### src/rtl/dmem_responder.sv
// dmem_responder: fixed-latency data-memory responder with req/ready handshake and one-cycle response pulse
module dmem_responder #(
  parameter int XLEN      = 32,
  parameter int ADDR_SIZE = 5,
  parameter int LATENCY   = 2
) (
  input  logic                 clk,
  input  logic                 rst,
  input  logic                 MEM_req,
  input  logic                 MEM_str,
  input  logic [ADDR_SIZE-1:0] MEM_addr,
  input  logic [XLEN-1:0]      MEM_wdata,
  output logic                 MEM_ready,
  output logic                 MEM_rvalid,
  output logic [XLEN-1:0]      MEM_rdata,
  output logic                 MEM_busy
);
  typedef enum logic [1:0] {IDLE, WAIT, RESP} state_t;
  localparam logic [3:0] LAT_M1 = 4'(LATENCY - 1);
  state_t r_state, w_next;
  logic [3:0] r_cnt, w_cnt_next;
  logic r_str;
  logic [ADDR_SIZE-1:0] r_addr;
  logic [XLEN-1:0] r_wdata, r_rdata;
  logic [XLEN-1:0] r_mem [2**ADDR_SIZE];
  logic w_accept, w_commit, w_str;
  logic [ADDR_SIZE-1:0] w_addr;
  logic [XLEN-1:0] w_wdata;
  assign MEM_ready  = r_state != WAIT;
  assign w_accept   = MEM_req & MEM_ready;
  assign MEM_busy   = (r_state == WAIT) | w_accept;
  assign MEM_rvalid = r_state == RESP;
  assign MEM_rdata  = r_rdata;
  // with LATENCY=1 the commit edge is the accept edge, so the live request fields are used
  assign w_str   = (r_state == WAIT) ? r_str   : MEM_str;
  assign w_addr  = (r_state == WAIT) ? r_addr  : MEM_addr;
  assign w_wdata = (r_state == WAIT) ? r_wdata : MEM_wdata;
  assign w_commit = w_next == RESP;
  always_comb begin
    w_next     = (r_state == WAIT) ? ((r_cnt == 4'd1) ? RESP : WAIT)
               : (w_accept ? ((LATENCY == 1) ? RESP : WAIT) : IDLE);
    w_cnt_next = (r_state == WAIT) ? r_cnt - 4'd1 : (w_accept ? LAT_M1 : r_cnt);
  end
  always_ff @(posedge clk or posedge rst) begin
    if (rst) begin
      r_state <= IDLE;
      r_cnt   <= '0;
      r_str   <= 1'b0;
      r_addr  <= '0;
      r_wdata <= '0;
      r_rdata <= '0;
      for (int i = 0; i < 2**ADDR_SIZE; i++) r_mem[i] <= '0;
    end else begin
      r_state <= w_next;
      r_cnt   <= w_cnt_next;
      if (w_accept) begin
        r_str   <= MEM_str;
        r_addr  <= MEM_addr;
        r_wdata <= MEM_wdata;
      end
      if (w_commit) begin
        if (w_str) r_mem[w_addr] <= w_wdata;
        r_rdata <= w_str ? '0 : r_mem[w_addr];
      end
    end
  end
endmodule
### config.mk
export PLATFORM = asap7
export DESIGN_NAME = dmem_responder
export DESIGN_NICKNAME = d
export VERILOG_FILES = /design/src/rtl/dmem_responder.sv
export SDC_FILE = /design/constraint.sdc
export NUM_CORES = 2
export LEC_CHECK = 0
export BUFFER_PORTS_ARGS = -buffer_cell BUFx4_ASAP7_75t_R
export CAP_MARGIN = 20
export CORE_UTILIZATION = 59
export CORNER = TC
export CTS_CLUSTER_DIAMETER = 20
export DETAILED_ROUTE_END_ITERATION = 10
export GPL_TIMING_DRIVEN = 0
export PLACE_DENSITY = 0.78
export SKIP_LAST_GASP = 1
export SLEW_MARGIN = 30
export SYNTH_ARGS = -nofsm -noshare
export SYNTH_HDL_FRONTEND = slang
export SYNTH_SLANG_ARGS = --single-unit
### constraint.sdc
# times in ps, capacitances in fF
create_clock -name clk -period 5600 [get_ports clk]
set_input_delay 1400 -clock clk [delete_from_list [all_inputs] [get_ports clk]]
set_output_delay 1400 -clock clk [all_outputs]
set_load 2 [all_outputs]
==> reports/results.ini <==
[grt]
busiest_layer = M2
use_m2_pct = 42.9
m4_usage_pct = 9.17
grt_use_m3_pct = 37.4
grt_pass1_wl_mm = 37.9
grt_overflow = 0
grt.total_usage_pct = 19.6
grt_start_max_net_pins = 45
grt_pass1_vias = 57600

[pwr]
p_int_uw = 839
clkPwrFrac_pct = 12.8
max-vdd-ir-drop_v = 0.000509
switching_share_pct = 39.6
power_frac_comb_pct = 55.1
p_leak_uw = 0.778
power_density_nw_per_um2 = 1430
switchingPower_uw = 551
total_power_uw = 1390
seqPwrFrac_pct = 32.1

[final_layout]
area_growth_pct = 12.0
fin_area_um2 = 974
fillers = 7815
utilization_pct = 66.7
num_antenna_cells = 0
drive_above_1_share_pct = 24.7
fin_nets = 7808

[cts]
cts_tree = done
cts_sinks = 1100
postCtsSetupBuffers = 0
cts_resized = 0
clk_path_buf_depth = 3
ctsHoldBuffers = 0
cts_buffers = 60
cts_root_buffer = BUFx8
clk_latency_ps = 123
htreeDepth = 2
clkTransAtPathRegs_ps = 16

[synth]
yosysMostFrequentCell = DFFASRHQNx1
synthArstFlopShare_pct = 100
ys_seq_area_share_pct = 47.9
synth.largest_area_cell = DFFASRHQNx1
yosys_warnings = 1
ys_top_cells_by_count = 1,100 x DFFASRHQNx1, 1,068 x INVx1, 1,067 x AO21x1
synth.ff_latch_count = 1100
ys_types = 30
syn-instance-count = 6502
synth_top_area_share_pct = 47.9
ys_top_cells_by_area = DFFASRHQNx1 48%, OA21x2 12%, AO21x1 11%
syn-cell-area_um2 = 870
syn_avg_cell_area_um2 = 0.134
synthFlopType = DFFASRHQNx1

[flow_run]
maxCapViolations = 0

[sta]
tightest_slew_ps = 135
slew_viol_final = 0
slew_headroom_pct = 57.7
fin_tns_setup_ps = 0
fmaxAchievable_mhz = 344
clock_skew_ps = 16.4
timing.final.crit_share_pct = 51.9
finalCriticalPeriod_ps = 2908
setup_viol = 0
rsz0062_at_grt = false
hold_viol = 0
fin_ws_ps = 2692

[worst_setup_path]
rrSetupSlack_ps = 5080
crit_buf_inv = 3
endpoint_kind = output port
crit_family = buffers and inverters
cp.required_ps = 4200
path_cells = BUFx2 > AO21x1 > BUFx2 > BUFx4
cp_slowest_cell = BUFx4
cp_data_arrival_time_ps = 1508
critical_path.max_stage_delay_ps = 30
path_max_fanout = 8
crit_top_cell = BUFx2
path_class = in -> out
crit_path_start_kind = input pin

[worst_hold_path]
hp-class = reg -> reg

[placement]
place_area_um2 = 947
dpl.hpwl_mm = 20.3
gp_congestion = 0.697
portBuffers = 74
post-place-ws_ps = 2693

[route]
vias = 68000
wl_per_cell_um = 3.34
wl_m3_mm = 12.4
remaining_drc_errors = 0
drt_iter0_drc = 1831
wl_m4_mm = 5.59
firstDrtPassIters = 5
routed_wirelength_mm = 27.3
avgViaCountPerCell = 8.32
wl_m2_mm = 7.39
postRouteAntennaNets = 0

[floorplan]
start_util_pct = 59.6
core_area_um2 = 1460
die_width_um = 40.4
die_h_um = 40.4
io_pins = 76
rows = 141
die_area_um2 = 1630

[status]
status = completed

==> registers in the layout (all words and copies together), names as in the netlist <==
name / count
r_mem: 1024
MEM_rdata: 32
r_wdata: 32
r_addr: 5
r_cnt: 4
r_state: 2
r_str: 1
==> power by group through the flow <==
stage	combinational, µW	sequential, µW	clock [µW]
6_report	766	446	178
5_1_grt	784	450	183
4_1_cts	751	445	177
3_5_place_dp	748	450	0
3_3_place_gp	739	479	0
2_1_floorplan	592	464	0
==> final cells by class <==
| cell class | instances | area, µm² | area share (%) |
|---|---|---|---|
| inverters | 1071 | 46.9 | 4.82 |
| clock buffers | 97 | 24.8 | 2.55 |
| flip-flops and latches | 1100 | 417 | 42.8 |
| tie cells | 1100 | 48.1 | 4.94 |
| multi-input cells | 3754 | 358 | 36.8 |
| plain buffers | 576 | 47.7 | 4.90 |
| clock inverters | 12 | 1.65 | 0.169 |
| repair buffers | 104 | 19.3 | 1.98 |
| well taps | 353 | 10.3 | 1.06 |
==> per-layer routing <==
metal	vias up	part of all wire, %
M1	22400	-
M2	37100	27
M3	7658	45
M4	734	20
M5	50	6.6
M6	8	0.26
M7	-	0.088
==> path summary, 6_finish.rpt <==
check / from / end / depth (start not counted)
min in group asynchronous: rst / r_wdata[20]$_DFFE_PP0P_ / 2
min reg2reg: MEM_rdata[10]$_DFFE_PP0P_ / MEM_rdata[10]$_DFFE_PP0P_ / 2
max reg2reg: r_state[0]$_DFF_PP0_ / MEM_rdata[28]$_DFFE_PP0P_ / 9
max in group asynchronous: rst / MEM_rdata[26]$_DFFE_PP0P_ / 10
max: MEM_req / MEM_busy / 4
min: MEM_rdata[10]$_DFFE_PP0P_ / MEM_rdata[10]$_DFFE_PP0P_ / 2
==> worst register-to-register path, stage delays in order (launching register included) <==
cell	delay (ps)
DFFASRHQNx1	79
INVx2	30
AND4x1	54
BUFx2	66
BUFx2	64
OA21x2	31
OR4x1	45
AO22x1	41
OR4x1	57
AO22x2	35
==> cell families after synthesis <==
kind of cell,after synthesis,synth area share [%]
compound gates,2300,25.8
xor+xnor,1,0.0184
buf+inv,1647,10.9
flops,1100,47.9
other cells,1,0.00503
simple gates,1453,15.3
==> cell usage in the layout, fill, tap and decap left out, drive strengths merged, types with 4 or more instances in the layout <==
cell | netlist | layout
DFFASRHQN | 1100 | 1100
TIEHI | 1 | 1100
NOR2 | 1092 | 1092
INV | 1071 | 1081
AO21 | 1067 | 1067
OA21 | 1063 | 1063
BUF | 576 | 777
OR4 | 288 | 288
AO22 | 160 | 160
NAND2 | 36 | 36
AND3 | 13 | 13
OR3 | 10 | 10
AND4 | 5 | 5
OA211 | 4 | 4
OR2 | 4 | 4
==> through the flow <==
step	hold WS (ps)	instances
3_5_place_dp	70.9	8058
3_3_place_gp	70.9	8028
2_1_floorplan	71.2	7601
5_1_grt	72.7	8167
4_1_cts	70.9	8167
6_report	71.1	8167
(Power assumes the default switching activity.)
